### config.mk
export PLATFORM = asap7
export DESIGN_NAME = mem_stage
export DESIGN_NICKNAME = d
export VERILOG_FILES = /design/src/rtl/mem_stage_pkg.sv /design/src/rtl/mem_load_extend.sv /design/src/rtl/mem_stage.sv
export SDC_FILE = /design/constraint.sdc
export NUM_CORES = 1
export LEC_CHECK = 0
export ABC_AREA = 1
export BUFFER_PORTS_ARGS = -buffer_cell BUFx4_ASAP7_75t_R
export CORE_AREA = 1 1 19.7 15.3
export CORNER = BC
export DETAILED_ROUTE_END_ITERATION = 6
export DIE_AREA = 0 0 20.7 16.3
export HOLD_SLACK_MARGIN = 12.0
export PLACE_DENSITY_LB_ADDON = 0.15
export REMOVE_ABC_BUFFERS = 1
export SETUP_SLACK_MARGIN = 15.0
export SLEW_MARGIN = 30
export SYNTH_ARGS = -nofsm -noshare
export SYNTH_HDL_FRONTEND = slang
export SYNTH_HIERARCHICAL = 1
export SYNTH_MINIMUM_KEEP_SIZE = 0
export SYNTH_SLANG_ARGS = --single-unit
### constraint.sdc
# times in ps, capacitances in fF
create_clock -name clk -period 508 [get_ports clk]
set_input_delay 50.8 -clock clk [delete_from_list [all_inputs] [get_ports clk]]
set_output_delay 50.8 -clock clk [all_outputs]
set_load 1 [all_outputs]
### src/rtl/mem_stage_pkg.sv
// Shared definitions for the RV32I memory-access stage: memory op
// encodings, FSM state encoding, access-size and load-extension helpers.
package mem_stage_pkg;

   typedef enum logic [3:0] {
      MEM_NONE = 4'd0,
      MEM_LB   = 4'd1,
      MEM_LH   = 4'd2,
      MEM_LW   = 4'd3,
      MEM_LBU  = 4'd4,
      MEM_LHU  = 4'd5,
      MEM_SB   = 4'd6,
      MEM_SH   = 4'd7,
      MEM_SW   = 4'd8
   } mem_op_e;

   typedef enum logic [1:0] {
      ST_IDLE  = 2'd0,
      ST_LOAD  = 2'd1,
      ST_STORE = 2'd2,
      ST_DONE  = 2'd3
   } state_e;

   // Number of bytes moved by an op; 0 for non-memory codes.
   function automatic logic [2:0] op_size(input logic [3:0] op);
      case (op)
         MEM_LB, MEM_LBU, MEM_SB: op_size = 3'd1;
         MEM_LH, MEM_LHU, MEM_SH: op_size = 3'd2;
         MEM_LW, MEM_SW:          op_size = 3'd4;
         default:                 op_size = 3'd0;
      endcase
   endfunction

   function automatic logic is_load(input logic [3:0] op);
      is_load = (op == MEM_LB) || (op == MEM_LH) || (op == MEM_LW) ||
                (op == MEM_LBU) || (op == MEM_LHU);
   endfunction

   function automatic logic is_store(input logic [3:0] op);
      is_store = (op == MEM_SB) || (op == MEM_SH) || (op == MEM_SW);
   endfunction

   // Sign-extend LB/LH, zero-extend LBU/LHU, word passes unchanged.
   function automatic logic [31:0] ext_load(input logic [3:0] op, input logic [31:0] raw);
      case (op)
         MEM_LB:  ext_load = {{24{raw[7]}}, raw[7:0]};
         MEM_LH:  ext_load = {{16{raw[15]}}, raw[15:0]};
         MEM_LBU: ext_load = {24'h0, raw[7:0]};
         MEM_LHU: ext_load = {16'h0, raw[15:0]};
         default: ext_load = raw;
      endcase
   endfunction

endpackage

### src/rtl/mem_load_extend.sv
// Combinational assembly of captured load bytes (plus the byte currently
// on the RAM read port as the most significant one) and sign/zero extension.
module mem_load_extend
   import mem_stage_pkg::*;
(
   input  logic [3:0]  op_i,
   input  logic [23:0] bytes_i,
   input  logic [7:0]  last_i,
   output logic [31:0] data_o
);

   logic [31:0] raw;

   // Place the final byte at the top of the access, then extend.
   always_comb begin
      raw = '0;
      case (op_size(op_i))
         3'd1:    raw = {24'h0, last_i};
         3'd2:    raw = {16'h0, last_i, bytes_i[7:0]};
         default: raw = {last_i, bytes_i};
      endcase
      data_o = ext_load(op_i, raw);
   end

endmodule

### src/rtl/mem_stage.sv
// RV32I memory-access stage: byte-serial loads/stores over a synchronous
// byte RAM, pipeline stall generation, registered write-back and forwarding.
// Optional macro MEM_MISALIGN_TRAP_EN: misaligned H/W accesses skip RAM and
// complete with misalign_o=1.
module mem_stage
   import mem_stage_pkg::*;
#(
   parameter int ADDR_W = 32,
   parameter int DATA_W = 32
)(
   input  logic              clk,
   input  logic              rst,
   input  logic              valid_i,
   input  logic [4:0]        wd_i,
   input  logic              wreg_i,
   input  logic [DATA_W-1:0] wdata_i,
   input  logic [DATA_W-1:0] mem_w_data_i,
   input  logic [3:0]        mem_op_i,
   input  logic [7:0]        ram_din_i,
   output logic [ADDR_W-1:0] ram_addr_o,
   output logic              ram_wr_o,
   output logic [7:0]        ram_dout_o,
   output logic              stall_req_o,
   output logic              valid_o,
   output logic [4:0]        wd_o,
   output logic              wreg_o,
   output logic [DATA_W-1:0] wdata_o,
   output logic [4:0]        fwd_rd_o,
   output logic [DATA_W-1:0] fwd_data_o
`ifdef MEM_MISALIGN_TRAP_EN
   ,
   output logic              misalign_o
`endif
);

   state_e            state_q;
   logic [2:0]        step_q;
   logic [ADDR_W-1:0] addr_q;
   logic [31:0]       sdata_q;
   logic [3:0]        op_q;
   logic [4:0]        rd_q;
   logic              rwe_q;
   logic [23:0]       bytes_q;

   logic              valid_q;
   logic [4:0]        wd_q;
   logic              wreg_q;
   logic [DATA_W-1:0] wdata_q;
   logic [ADDR_W-1:0] ram_addr_q;
   logic              ram_wr_q;
   logic [7:0]        ram_dout_q;
`ifdef MEM_MISALIGN_TRAP_EN
   logic              misalign_q;
`endif

   logic              is_mem_d;
   logic              is_ld_d;
   logic [2:0]        size_c;
   logic [3:0]        step_nx_d;
   logic              more_d;
   logic [ADDR_W-1:0] addr_nx_d;
   logic [7:0]        store_byte_d;
   logic [31:0]       load_data;
`ifdef MEM_MISALIGN_TRAP_EN
   logic [2:0]        size_in;
   logic              misalign_d;
`endif

   mem_load_extend u_ext (
      .op_i    (op_q),
      .bytes_i (bytes_q),
      .last_i  (ram_din_i),
      .data_o  (load_data)
   );

   // Decode of the incoming op and next-byte bookkeeping for the active access.
   always_comb begin
      is_ld_d   = is_load(mem_op_i);
      is_mem_d  = is_ld_d || is_store(mem_op_i);
      size_c    = op_size(op_q);
      step_nx_d = {1'b0, step_q} + 4'd1;
      more_d    = step_nx_d < {1'b0, size_c};
      addr_nx_d = addr_q + ADDR_W'(step_nx_d);
      case (step_nx_d[1:0])
         2'd1:    store_byte_d = sdata_q[15:8];
         2'd2:    store_byte_d = sdata_q[23:16];
         2'd3:    store_byte_d = sdata_q[31:24];
         default: store_byte_d = sdata_q[7:0];
      endcase
`ifdef MEM_MISALIGN_TRAP_EN
      size_in    = op_size(mem_op_i);
      misalign_d = ((size_in == 3'd2) && wdata_i[0]) ||
                   ((size_in == 3'd4) && (wdata_i[1:0] != 2'b00));
`endif
   end

   // Main FSM: accept, byte-serial load/store, one-cycle write-back in DONE.
   // Load timing: step_q counts LOAD cycles; the byte issued at step k-1 is
   // on ram_din_i at step k, and the last byte is folded in straight from
   // ram_din_i when the result is registered.
   always_ff @(posedge clk) begin
      if (!rst) begin
         state_q    <= ST_IDLE;
         step_q     <= '0;
         addr_q     <= '0;
         sdata_q    <= '0;
         op_q       <= '0;
         rd_q       <= '0;
         rwe_q      <= 1'b0;
         bytes_q    <= '0;
         valid_q    <= 1'b0;
         wd_q       <= '0;
         wreg_q     <= 1'b0;
         wdata_q    <= '0;
         ram_addr_q <= '0;
         ram_wr_q   <= 1'b0;
         ram_dout_q <= '0;
`ifdef MEM_MISALIGN_TRAP_EN
         misalign_q <= 1'b0;
`endif
      end else begin
         case (state_q)
            ST_IDLE: begin
               valid_q <= 1'b0;
               wreg_q  <= 1'b0;
               if (valid_i) begin
                  if (!is_mem_d) begin
                     valid_q <= 1'b1;
                     wd_q    <= wd_i;
                     wreg_q  <= wreg_i && (wd_i != 5'd0);
                     wdata_q <= wdata_i;
`ifdef MEM_MISALIGN_TRAP_EN
                  end else if (misalign_d) begin
                     state_q    <= ST_DONE;
                     valid_q    <= 1'b1;
                     wd_q       <= '0;
                     wdata_q    <= '0;
                     misalign_q <= 1'b1;
`endif
                  end else begin
                     addr_q     <= wdata_i[ADDR_W-1:0];
                     sdata_q    <= mem_w_data_i;
                     op_q       <= mem_op_i;
                     rd_q       <= wd_i;
                     rwe_q      <= wreg_i && (wd_i != 5'd0);
                     step_q     <= '0;
                     ram_addr_q <= wdata_i[ADDR_W-1:0];
                     if (is_ld_d) begin
                        state_q <= ST_LOAD;
                     end else begin
                        state_q    <= ST_STORE;
                        ram_wr_q   <= 1'b1;
                        ram_dout_q <= mem_w_data_i[7:0];
                     end
                  end
               end
            end
            ST_LOAD: begin
               if ((step_q != 3'd0) && (step_q != size_c)) begin
                  case (step_q[1:0])
                     2'd1:    bytes_q[7:0]   <= ram_din_i;
                     2'd2:    bytes_q[15:8]  <= ram_din_i;
                     2'd3:    bytes_q[23:16] <= ram_din_i;
                     default: ;
                  endcase
               end
               if (more_d) ram_addr_q <= addr_nx_d;
               if (step_q == size_c) begin
                  state_q <= ST_DONE;
                  valid_q <= 1'b1;
                  wd_q    <= rd_q;
                  wreg_q  <= rwe_q;
                  wdata_q <= load_data;
               end else begin
                  step_q <= step_nx_d[2:0];
               end
            end
            ST_STORE: begin
               if (more_d) begin
                  ram_addr_q <= addr_nx_d;
                  ram_dout_q <= store_byte_d;
                  step_q     <= step_nx_d[2:0];
               end else begin
                  ram_wr_q <= 1'b0;
                  state_q  <= ST_DONE;
                  valid_q  <= 1'b1;
                  wd_q     <= '0;
                  wreg_q   <= 1'b0;
                  wdata_q  <= '0;
               end
            end
            default: begin
               state_q <= ST_IDLE;
               valid_q <= 1'b0;
               wreg_q  <= 1'b0;
`ifdef MEM_MISALIGN_TRAP_EN
               misalign_q <= 1'b0;
`endif
            end
         endcase
      end
   end

   assign stall_req_o = (state_q == ST_LOAD) || (state_q == ST_STORE) ||
                        ((state_q == ST_IDLE) && valid_i && is_mem_d);

   assign ram_addr_o = ram_addr_q;
   assign ram_wr_o   = ram_wr_q;
   assign ram_dout_o = ram_dout_q;
   assign valid_o    = valid_q;
   assign wd_o       = wd_q;
   assign wreg_o     = wreg_q;
   assign wdata_o    = wdata_q;
   assign fwd_rd_o   = (valid_q && wreg_q && (wd_q != 5'd0)) ? wd_q : 5'd0;
   assign fwd_data_o = (valid_q && wreg_q && (wd_q != 5'd0)) ? wdata_q : '0;
`ifdef MEM_MISALIGN_TRAP_EN
   assign misalign_o = misalign_q;
`endif

endmodule

==> metrics, run 1 <==
LEAKAGE=roughly 110 nW; Die Ht=between 15 and 20 um; Fin. Hold Viols=0; Place WS=138.0 ps; Routed WL per cell=2.249 um; Final ANT Viol Nets=0; P&R area growth vs syn=18.19%; mapped cell area=155.5 um^2; crit path kind=reg2reg; yosys warns=33; Die W=just over 20 um; final instance area=about 180 um^2; number of iterations in the first detailed-routing pass=5; Skew-Pair Late Insertion Delay=around 66 ps; Site Rows=52; asr flop ratio synth=0; Worst Hold Class=in2reg; DR WL M3=1594 um; vias in the first global route=11,050; final worst-path setup slack=128.5 ps; Startpoint Class=flop; Max-cap violations=0; Die ar.=337.4 um^2; layout cell share with drive strength beyond 1=0.3690; max-slew violations=0; CTS Buffer Depth=2; Post-layout nets=1,578; worst path buffer plus inverter count=2; final worst clock skew=5.360 ps; Core Box Area=261.6 um^2; Num CTS Buffers=17; starting DRC count in detailed routing=between 100 and 150; Final Cycle Share=0.7470; # clock sinks=186; post-synth top area cell=DFFHQNx1; multi-input logic area=84.20 um^2; Crit. End Element=flop; Slowest cell on crit path=DFFHQNx1; RSZ-0062 raised after global routing=false; power density over the cells=between 15,000 and 20,000 nW/um^2; GPL Wtd Cong=about 0.58; H-tree depth=4; wirelength, routed=around 3600 um; dpl hpwl=between 2000 and 3000 um; CP max FO=9; most frequent cells after synthesis=INVx1, DFFHQNx1, OA21x2; slew margin rel.=0.2568; Via density=approximately 7.5; Vias=12,020; slowest cell delay on critical path=68 ps; port bufs=202; post-synth top area share=0.3487; dominant cells by area after synthesis=DFFHQNx1, OA21x2, AOI21x1; FF/Latch Area=54.24 um^2; Synth Flop Type=DFFHQNx1; CP required=approximately 560 ps; critical path arrival=431 ps; ant diodes=0; largest net degree at the start of global routing=71; Root Driver=BUFx4; endpoints failing setup=0; Yosys reg bits=186; largest delay contributor family on the critical path=simple AND/OR/NAND/NOR gates; CP Cell Sequence=INVx1 -> NOR2x1 -> INVx1 -> NAND2x1 -> FAx1 -> AOI21x1 -> NAND2x1 -> AOI21x1 -> NAND2x2 -> NOR2x1 -> AND2x2 -> OAI21x1 -> NAND2x1 -> AOI21x1; Starting Density=0.5946; fin crit period=379.5 ps; CTS clk-pin slew, worst paths=18 ps; Slew @ Worst Pin=237.8 ps; placed inst area=173.2 um^2; Syn Inst Count=about 1,300; GRT Util Overall=0.1307; M4 Routed Length=472 um; Syn Area/Cell=approximately 0.12 um^2; GR Overflow Total=0; Fmax=2635 MHz; count leader, synth=INVx1; DRT M2 WL=1405 um; Setup Fix Bufs, Post-CTS=0; VDD IR max=around 6600 uV; final-layout fill cell count=1,380; io pins=between 200 and 250; global-route wire length before repair=roughly 5600 um; residual DRC count=0; CTS tree=done; post-synth cell types=41; post-synthesis sequential area ratio=0.3487; outcome=finished clean
## worst reg2reg max path: stages, from the launching register on
cell and delay (ps):
DFFHQNx1 68, INVx1 25, NOR2x1 27, INVx1 35
NAND2x1 19, FAx1 45, AOI21x1 16, NAND2x1 21
AOI21x1 21, NAND2x2 16, NOR2x1 20, AND2x2 23
OAI21x1 10, NAND2x1 10, AOI21x1 9
## cell type report
type                    count  share of cell area
multi-input cells         790              0.4580
flip-flops and latches    186              0.2951
repair buffers            278              0.1446
inverters                 218             0.05306
clock buffers              23             0.02578
well taps                 104             0.01650
clock inverters             9            0.006980
## layer usage
metal  track usage  share of wire  vias up
M6               0              0        2
M1               -              -     4645
M5         0.03581          0.040        4
M3          0.2397           0.44      827
M2          0.3233           0.39     6385
M4         0.04161           0.13      156
M7               0              0        -
## cells in the final DEF (no fill, tap or decap), types with 3 or more instances in the layout
cell / n
BUFx10: 16
XOR2x2: 8
AND4x1: 4
BUFx2: 65
OAI21x1: 78
AND2x2: 14
INVx5: 4
INVx3: 4
AO22x1: 41
AND3x1: 25
BUFx6f: 4
BUFx3: 9
NAND2x1: 113
BUFx4: 203
OA211x2: 49
OR2x2: 3
NOR3x1: 5
DFFHQNx1: 186
NAND2x2: 9
AO21x1: 65
AND5x1: 3
INVx1: 209
OA21x2: 136
NOR2x1: 77
NAND3x1: 16
INVx2: 6
NOR2x2: 4
AOI21x1: 114
AO32x1: 7
OA22x2: 8
## path summary, 6_finish.rpt
check	slack, ps	to	cells past startpoint	startpoint
max	129	ram_addr_o[27]$_SDFFE_PN0P_	14	step_q[1]$_SDFFE_PN0P_
min	12	bytes_q[19]$_SDFFE_PN0P_	2	ram_din_i[3]
max reg2reg	129	ram_addr_o[27]$_SDFFE_PN0P_	14	step_q[1]$_SDFFE_PN0P_
min reg2reg	36	sdata_q[2]$_SDFFE_PN0P_	1	sdata_q[2]$_SDFFE_PN0P_
## flip-flops by register name, summed over array words and instances, names as in the netlist
name and cells:
addr_q 32, ram_addr_o 32, sdata_q 32, wdata_o 32, bytes_q 24, ram_dout_o 8, rd_q 5, wd_o 5
op_q 4, size_c 3, step_q 3, state_q 2, ram_wr_o 1, rwe_q 1, valid_o 1, wreg_o 1
## cells by family after synthesis
group                    synth area share
AND/OR/NAND/NOR                    0.1738
adder cells (fa/ha/maj)          0.003468
XOR/XNOR                         0.009280
flip-flops                         0.3487
buffers and inverters              0.1100
AO/OA/AOI/OAI                      0.3548
## per-stage QoR
stage,power [mW],cells,utilization,hold WS [ps],TNS (ps)
2_1_floorplan,2.094,1194,-,34.43,-1174
3_3_place_gp,2.446,1513,0.6622,35.00,0
3_5_place_dp,2.456,1513,0.6622,35.60,0
4_1_cts,2.955,1602,0.7011,12.36,0
5_1_grt,3.049,1608,0.7028,12.22,0
6_report,2.962,1608,0.7028,11.70,0
## power breakdown
part	internal, mW	switching [mW]
sequential	0.853	0.148
combinational	0.674	0.783
clock	0.274	0.229
total	1.80	1.16
## what timing repair did
action | 4_1_cts | 5_1_grt
hold endpoints to repair | 60 | 13
gates resized for setup | 0 | 0
hold buffers | 57 | 6
(Power assumes the default switching activity.)
==> inputs of run 2 (changes only) <==
--- a/config.mk
+++ b/config.mk
@@ -7,10 +7,10 @@
 export LEC_CHECK = 0
 export ABC_AREA = 1
 export BUFFER_PORTS_ARGS = -buffer_cell BUFx4_ASAP7_75t_R
-export CORE_AREA = 1 1 19.7 15.3
+export CORE_AREA = 1 1 21.1 16.3
 export CORNER = BC
 export DETAILED_ROUTE_END_ITERATION = 6
-export DIE_AREA = 0 0 20.7 16.3
+export DIE_AREA = 0 0 22.1 17.3
 export HOLD_SLACK_MARGIN = 12.0
 export PLACE_DENSITY_LB_ADDON = 0.15
 export REMOVE_ABC_BUFFERS = 1
==> constraint.sdc (replaced) <==
# times in ps, capacitances in fF
create_clock -name clk -period 340 [get_ports clk]
set_input_delay 34 -clock clk [delete_from_list [all_inputs] [get_ports clk]]
set_output_delay 34 -clock clk [all_outputs]
set_load 1 [all_outputs]
==> metrics, run 2 (synthesized netlist as in run 1, its figures left out) <==
outcome=finished clean (unchanged); Post-layout nets=1,711 (was 1,578); Die Ht=17.30 um (was 16.30 um); vias in the first global route=11,520 (was 11,050); Vias=12,510 (was 12,020); power share of the clock group=0.155 (was 0.170); combinational fraction of design power=0.508 (was 0.492); power density over the cells=22,930 nW/um^2 (was 16,110 nW/um^2); final worst clock skew=5.017 ps (was 5.360 ps); setup TNS=0 ps (unchanged); Max-cap violations=0 (unchanged); Slew @ Worst Pin=148.7 ps (was 237.8 ps); largest delay contributor family on the critical path=simple AND/OR/NAND/NOR gates (unchanged); Fmax=3205 MHz (was 2635 MHz); CP required=390 ps (was 559 ps); Die W=22.10 um (was 20.70 um); Worst Hold Class=in2reg (unchanged); layout cell share with drive strength beyond 1=0.4209 (was 0.3690); final worst-path setup slack=28.03 ps (was 128.5 ps); DRT M2 WL=1511 um (was 1405 um); largest net degree at the start of global routing=65 (was 71); worst path buffer plus inverter count=2 (unchanged); GRT Util Overall=0.1219 (was 0.1307); Final Core Density=0.6384 (was 0.7028); Min Hold Slack=14.70 ps (was 11.70 ps); port bufs=202 (unchanged); Core Box Area=302.9 um^2 (was 261.6 um^2); wirelength, routed=3852 um (was 3617 um); GR Overflow Total=0 (unchanged); dpl hpwl=2734 um (was 2629 um); CTS tree=done (unchanged); Die ar.=382.3 um^2 (was 337.4 um^2); CTS Buffer Depth=2 (unchanged); final instance area=193.4 um^2 (was 183.8 um^2); RSZ-0062 raised after global routing=false (unchanged); Root Driver=BUFx4 (unchanged); LEAKAGE=118.0 nW (was 111.1 nW); CP Cell Sequence=INVx5 -> NOR2x1 -> INVx1 -> NAND2x1 -> FAx1 -> AOI21x1 -> NAND2x1 -> AOI21x1 -> NAND2x2 -> NOR2x1 -> AND2x2 -> OAI21x1 -> NAND2x1 -> AOI21x1 (was INVx1 -> NOR2x1 -> INVx1 -> NAND2x1 -> FAx1 -> AOI21x1 -> NAND2x1 -> AOI21x1 -> NAND2x2 -> NOR2x1 -> AND2x2 -> OAI21x1 -> NAND2x1 -> AOI21x1); crit path kind=reg2reg (unchanged); Site Rows=56 (was 52); internal power=2.682 mW (was 1.801 mW); number of iterations in the first detailed-routing pass=3 (was 5); slowest cell delay on critical path=58 ps (was 68 ps); # clock sinks=186 (unchanged); DR WL M3=1724 um (was 1594 um); final-layout fill cell count=1,684 (was 1,380); global-route wire length before repair=5959 um (was 5649 um); Switch Pwr=1.752 mW (was 1.161 mW); VDD IR max=7730 uV (was 6588 uV); total power=4.434 mW (was 2.962 mW); critical path arrival=362 ps (was 431 ps); CP max FO=7 (was 9); Crit. End Element=flop (unchanged); fin crit period=312.0 ps (was 379.5 ps); M4 Routed Length=494 um (was 472 um); starting DRC count in detailed routing=262 (was 139); slew margin rel.=0.5354 (was 0.2568); placed inst area=175.0 um^2 (was 173.2 um^2); Slowest cell on crit path=DFFHQNx2 (was DFFHQNx1); Starting Density=0.5135 (was 0.5946); Sw Share=0.3952 (was 0.3919); ant diodes=0 (unchanged); Startpoint Class=flop (unchanged); CTS clk-pin slew, worst paths=17 ps (was 18 ps); Final ANT Viol Nets=0 (unchanged); Flop pwr share=0.336 (was 0.338); endpoints failing setup=0 (unchanged); max-slew violations=0 (unchanged); Num CTS Buffers=17 (unchanged); residual DRC count=0 (unchanged); Place WS=16.33 ps (was 138.0 ps); commonest cells after routing, fill and taps aside=INVx1, BUFx4, DFFHQNx1 (unchanged); Final Cycle Share=0.9176 (was 0.7470); GPL Wtd Cong=0.5585 (was 0.5752); io pins=203 (unchanged); Routed WL per cell=2.202 um (was 2.249 um); Via density=7.152 (was 7.475); Skew-Pair Late Insertion Delay=65 ps (was 66 ps); P&R area growth vs syn=24.33% (was 18.19%); Placed Instances=1,536 (was 1,513); Non-Filler Instances=1,749 (was 1,608); commonest non-fill, non-tap cell in the layout=INVx1 (unchanged); H-tree depth=4 (unchanged); Fin. Hold Viols=0 (unchanged)
[run 2: cell type report]
class / instances / area [um^2] / share of cell area
clock buffers: 22 / 4.068 / 0.02104
multi-input cells: 790 / 84.20 / 0.4354
flip-flops and latches: 186 / 54.25 / 0.2806
inverters: 218 / 9.754 / 0.05044
repair buffers: 411 / 36.83 / 0.1905
well taps: 112 / 3.266 / 0.01689
clock inverters: 10 / 1.006 / 0.005202
[run 2: final timing paths]
kind,from,end,slack (ps),depth (start not counted)
max,step_q[0]$_SDFFE_PN0P_,ram_addr_o[27]$_SDFFE_PN0P_,28,14
min,wdata_i[30],addr_q[30]$_SDFFE_PN0P_,15,4
max reg2reg,step_q[0]$_SDFFE_PN0P_,ram_addr_o[27]$_SDFFE_PN0P_,28,14
min reg2reg,sdata_q[5]$_SDFFE_PN0P_,sdata_q[5]$_SDFFE_PN0P_,36,1
[run 2: worst register-to-register path: cells and delay by family (launching register included)]
kind                       cells  stage delay [ps]
buffers and inverters          2               32
adders and majority gates      1               33
AOI/OAI and AO/OA              4               55
and+or+nand+nor                7              121
DFF                            1               58
[run 2: what timing repair did]
action / 4_1_cts / 5_1_grt
endpoints found under the setup margin: 2 / 6
setup buffers: 0 / 3
hold buffers: 173 / 5
endpoints found under the hold margin: 172 / 5
resized for setup: 1 / 0
pin swaps: 0 / 1
[run 2: power groups by stage]
stage | Clock [mW] | Sequential (mW) | Combinational, mW
2_1_floorplan | 0 | 1.50 | 1.63
3_3_place_gp | 0 | 1.52 | 2.18
3_5_place_dp | 0 | 1.52 | 2.19
4_1_cts | 0.692 | 1.49 | 2.25
5_1_grt | 0.716 | 1.51 | 2.36
6_report | 0.688 | 1.49 | 2.25
[run 2: routing by layer]
metal  up-vias  GRT usage  part of all wire
M1        4911          -                 -
M2        6631     0.3036              0.39
M3         815     0.2255              0.45
M4         149    0.03940              0.13
M5           2    0.02936             0.032
M6           0          0                 0
M7           -          0                 0
==> inputs of run 3 (changes only) <==
--- a/config.mk
+++ b/config.mk
@@ -12,7 +12,7 @@
 export DETAILED_ROUTE_END_ITERATION = 6
 export DIE_AREA = 0 0 22.1 17.3
 export HOLD_SLACK_MARGIN = 12.0
-export PLACE_DENSITY_LB_ADDON = 0.15
+export PLACE_DENSITY = 0.79
 export REMOVE_ABC_BUFFERS = 1
 export SETUP_SLACK_MARGIN = 15.0
 export SLEW_MARGIN = 30
==> metrics, run 3 (synthesized netlist as in run 1, its figures left out) <==
number of iterations in the first detailed-routing pass=4 (was 3); residual DRC count=0 (unchanged); largest delay contributor family on the critical path=simple AND/OR/NAND/NOR gates (unchanged); ant diodes=0 (unchanged); LEAKAGE=118.4 nW (was 118.0 nW); placed inst area=174.7 um^2 (was 175.0 um^2); final worst clock skew=4.307 ps (was 5.017 ps); fin crit period=309.9 ps (was 312.0 ps); Slew @ Worst Pin=226.2 ps (was 148.7 ps); worst path buffer plus inverter count=3 (was 2); outcome=finished clean (unchanged); Via density=7.266 (was 7.152); VDD IR max=10,570 uV (was 7730 uV); H-tree depth=4 (unchanged); DR WL M3=1749 um (was 1724 um); Starting Density=0.5135 (unchanged); Skew-Pair Late Insertion Delay=65 ps (about the same); GRT Util Overall=0.1214 (was 0.1219); vias in the first global route=11,630 (was 11,520); dpl hpwl=2710 um (was 2734 um); cell mode on critical path=INVx1; Post-layout nets=1,705 (was 1,711); Final Cycle Share=0.9115 (was 0.9176); CP required=390 ps (about the same); GR Overflow Total=0 (unchanged); Non-Filler Instances=1,742 (was 1,749); Final Core Density=0.6395 (was 0.6384); M4 Routed Length=543 um (was 494 um); Core Box Area=302.9 um^2 (unchanged); final instance area=193.7 um^2 (was 193.4 um^2); RSZ-0062 raised after global routing=false (unchanged); Routed WL per cell=2.223 um (was 2.202 um); Crit. End Element=flop (unchanged); CTS tree=done (unchanged); CTS Buffer Depth=2 (unchanged); Fin. Hold Viols=0 (unchanged); wirelength, routed=3872 um (was 3852 um); internal reg-to-reg setup slack=30 ps (was 28 ps); slowest cell delay on critical path=60 ps (was 58 ps); crit path kind=reg2reg (unchanged); P&R area growth vs syn=24.55% (was 24.33%); port bufs=202 (unchanged); Fmax=3227 MHz (was 3205 MHz); DRT M2 WL=1452 um (was 1511 um); GPL Wtd Cong=0.5782 (was 0.5585); Worst Hold Class=in2reg (unchanged); highest routed metal layer=M5; Die W=22.10 um (unchanged); Site Rows=56 (unchanged); global-route wire length before repair=5936 um (was 5959 um); Final ANT Viol Nets=0 (unchanged); Max-cap violations=0 (unchanged); largest net degree at the start of global routing=83 (was 65); CTS clk-pin slew, worst paths=15 ps (was 17 ps); slew margin rel.=0.2930 (was 0.5354); Die Ht=17.30 um (unchanged); starting DRC count in detailed routing=300 (was 262); Vias=12,660 (was 12,510); Num CTS Buffers=17 (unchanged); Die ar.=382.3 um^2 (unchanged); Placed Instances=1,533 (was 1,536); power density over the cells=23,380 nW/um^2 (was 22,930 nW/um^2); commonest cells after routing, fill and taps aside=INVx1, BUFx4, DFFHQNx1 (unchanged); Startpoint Class=flop (unchanged); # clock sinks=186 (unchanged); CP Cell Sequence=INVx1 -> NOR2x1 -> INVx1 -> OR2x6 -> NAND2x2 -> OR2x2 -> BUFx6f -> OAI21x1 -> AOI21x1 (was INVx5 -> NOR2x1 -> INVx1 -> NAND2x1 -> FAx1 -> AOI21x1 -> NAND2x1 -> AOI21x1 -> NAND2x2 -> NOR2x1 -> AND2x2 -> OAI21x1 -> NAND2x1 -> AOI21x1); io pins=203 (unchanged); critical path arrival=360 ps (was 362 ps); layout cell share with drive strength beyond 1=0.4184 (was 0.4209); Slowest cell on crit path=DFFHQNx1 (was DFFHQNx2); Root Driver=BUFx4 (unchanged); endpoints failing setup=0 (unchanged); commonest non-fill, non-tap cell in the layout=INVx1 (unchanged); CP max FO=33 (was 7); max-slew violations=0 (unchanged)
[run 3: cell count changes in the layout (fill, tap and decap cells not counted), sizes merged]
cell  delta
BUF      -3
INV      -4
[run 3: where the power goes]
group | leakage (nW) | total [mW] | internal (mW) | switching (mW)
registers | 30.3 | 1.49 | 1.28 | 0.216
logic | 82.5 | 2.25 | 1.06 | 1.19
clock network | 5.65 | 0.788 | 0.465 | 0.323
total | 118 | 4.53 | 2.80 | 1.73
[run 3: area by class of cell]
class / instances / area, um^2
Fill cell: 1553 / 109.2
Multi-Input combinational cell: 790 / 84.20
Sequential cell: 186 / 54.25
Timing Repair Buffer: 405 / 36.26
Inverter: 218 / 9.754
Clock buffer: 25 / 5.497
Tap cell: 112 / 3.266
Clock inverter: 6 / 0.4957
[run 3: timing repair]
item	in CTS	in global routing
hold buffers	170	7
endpoints found under the hold margin	172	8
endpoints found under the setup margin	0	5
gates resized for setup	0	1
setup buffers	0	1
[run 3: routing by layer]
| layer | up-vias | track usage |
|---|---|---|
| M1 | 4898 | - |
| M2 | 6676 | 0.2977 |
| M3 | 913 | 0.2222 |
| M4 | 170 | 0.04912 |
| M5 | 0 | 0.02767 |
| M6 | 0 | 0 |
| M7 | - | 0 |
[run 3: per-stage QoR]
step	power (mW)	TNS, ps	hold slack (ps)	setup slack (ps)
after detailed placement	3.698	0	35.65	21.02
after global placement	3.680	0	35.13	25.78
after floorplan	3.129	-16905	32.75	-217.3
final	4.530	0	14.58	30.09
after global routing	4.661	0	12.26	20.78
after CTS	4.517	0	12.04	20.91
[run 3: worst register-to-register path, stage by stage, from the launching register on]
cell,delay [ps]
DFFHQNx1,60
INVx1,18
NOR2x1,37
INVx1,40
OR2x6,34
NAND2x2,14
OR2x2,22
BUFx6f,23
OAI21x1,34
AOI21x1,14
[run 3: path summary, 6_finish.rpt]
path                                              start                        to  cells past startpoint
worst max-delay path            state_q[0]$_SDFFE_PN0P_  wdata_o[13]$_SDFFE_PN0P_                      9
worst min-delay path                            wd_i[3]      wd_o[3]$_SDFFE_PN0P_                      5
worst max register to register  state_q[0]$_SDFFE_PN0P_  wdata_o[13]$_SDFFE_PN0P_                      9
worst min register to register  sdata_q[2]$_SDFFE_PN0P_   sdata_q[2]$_SDFFE_PN0P_                      1
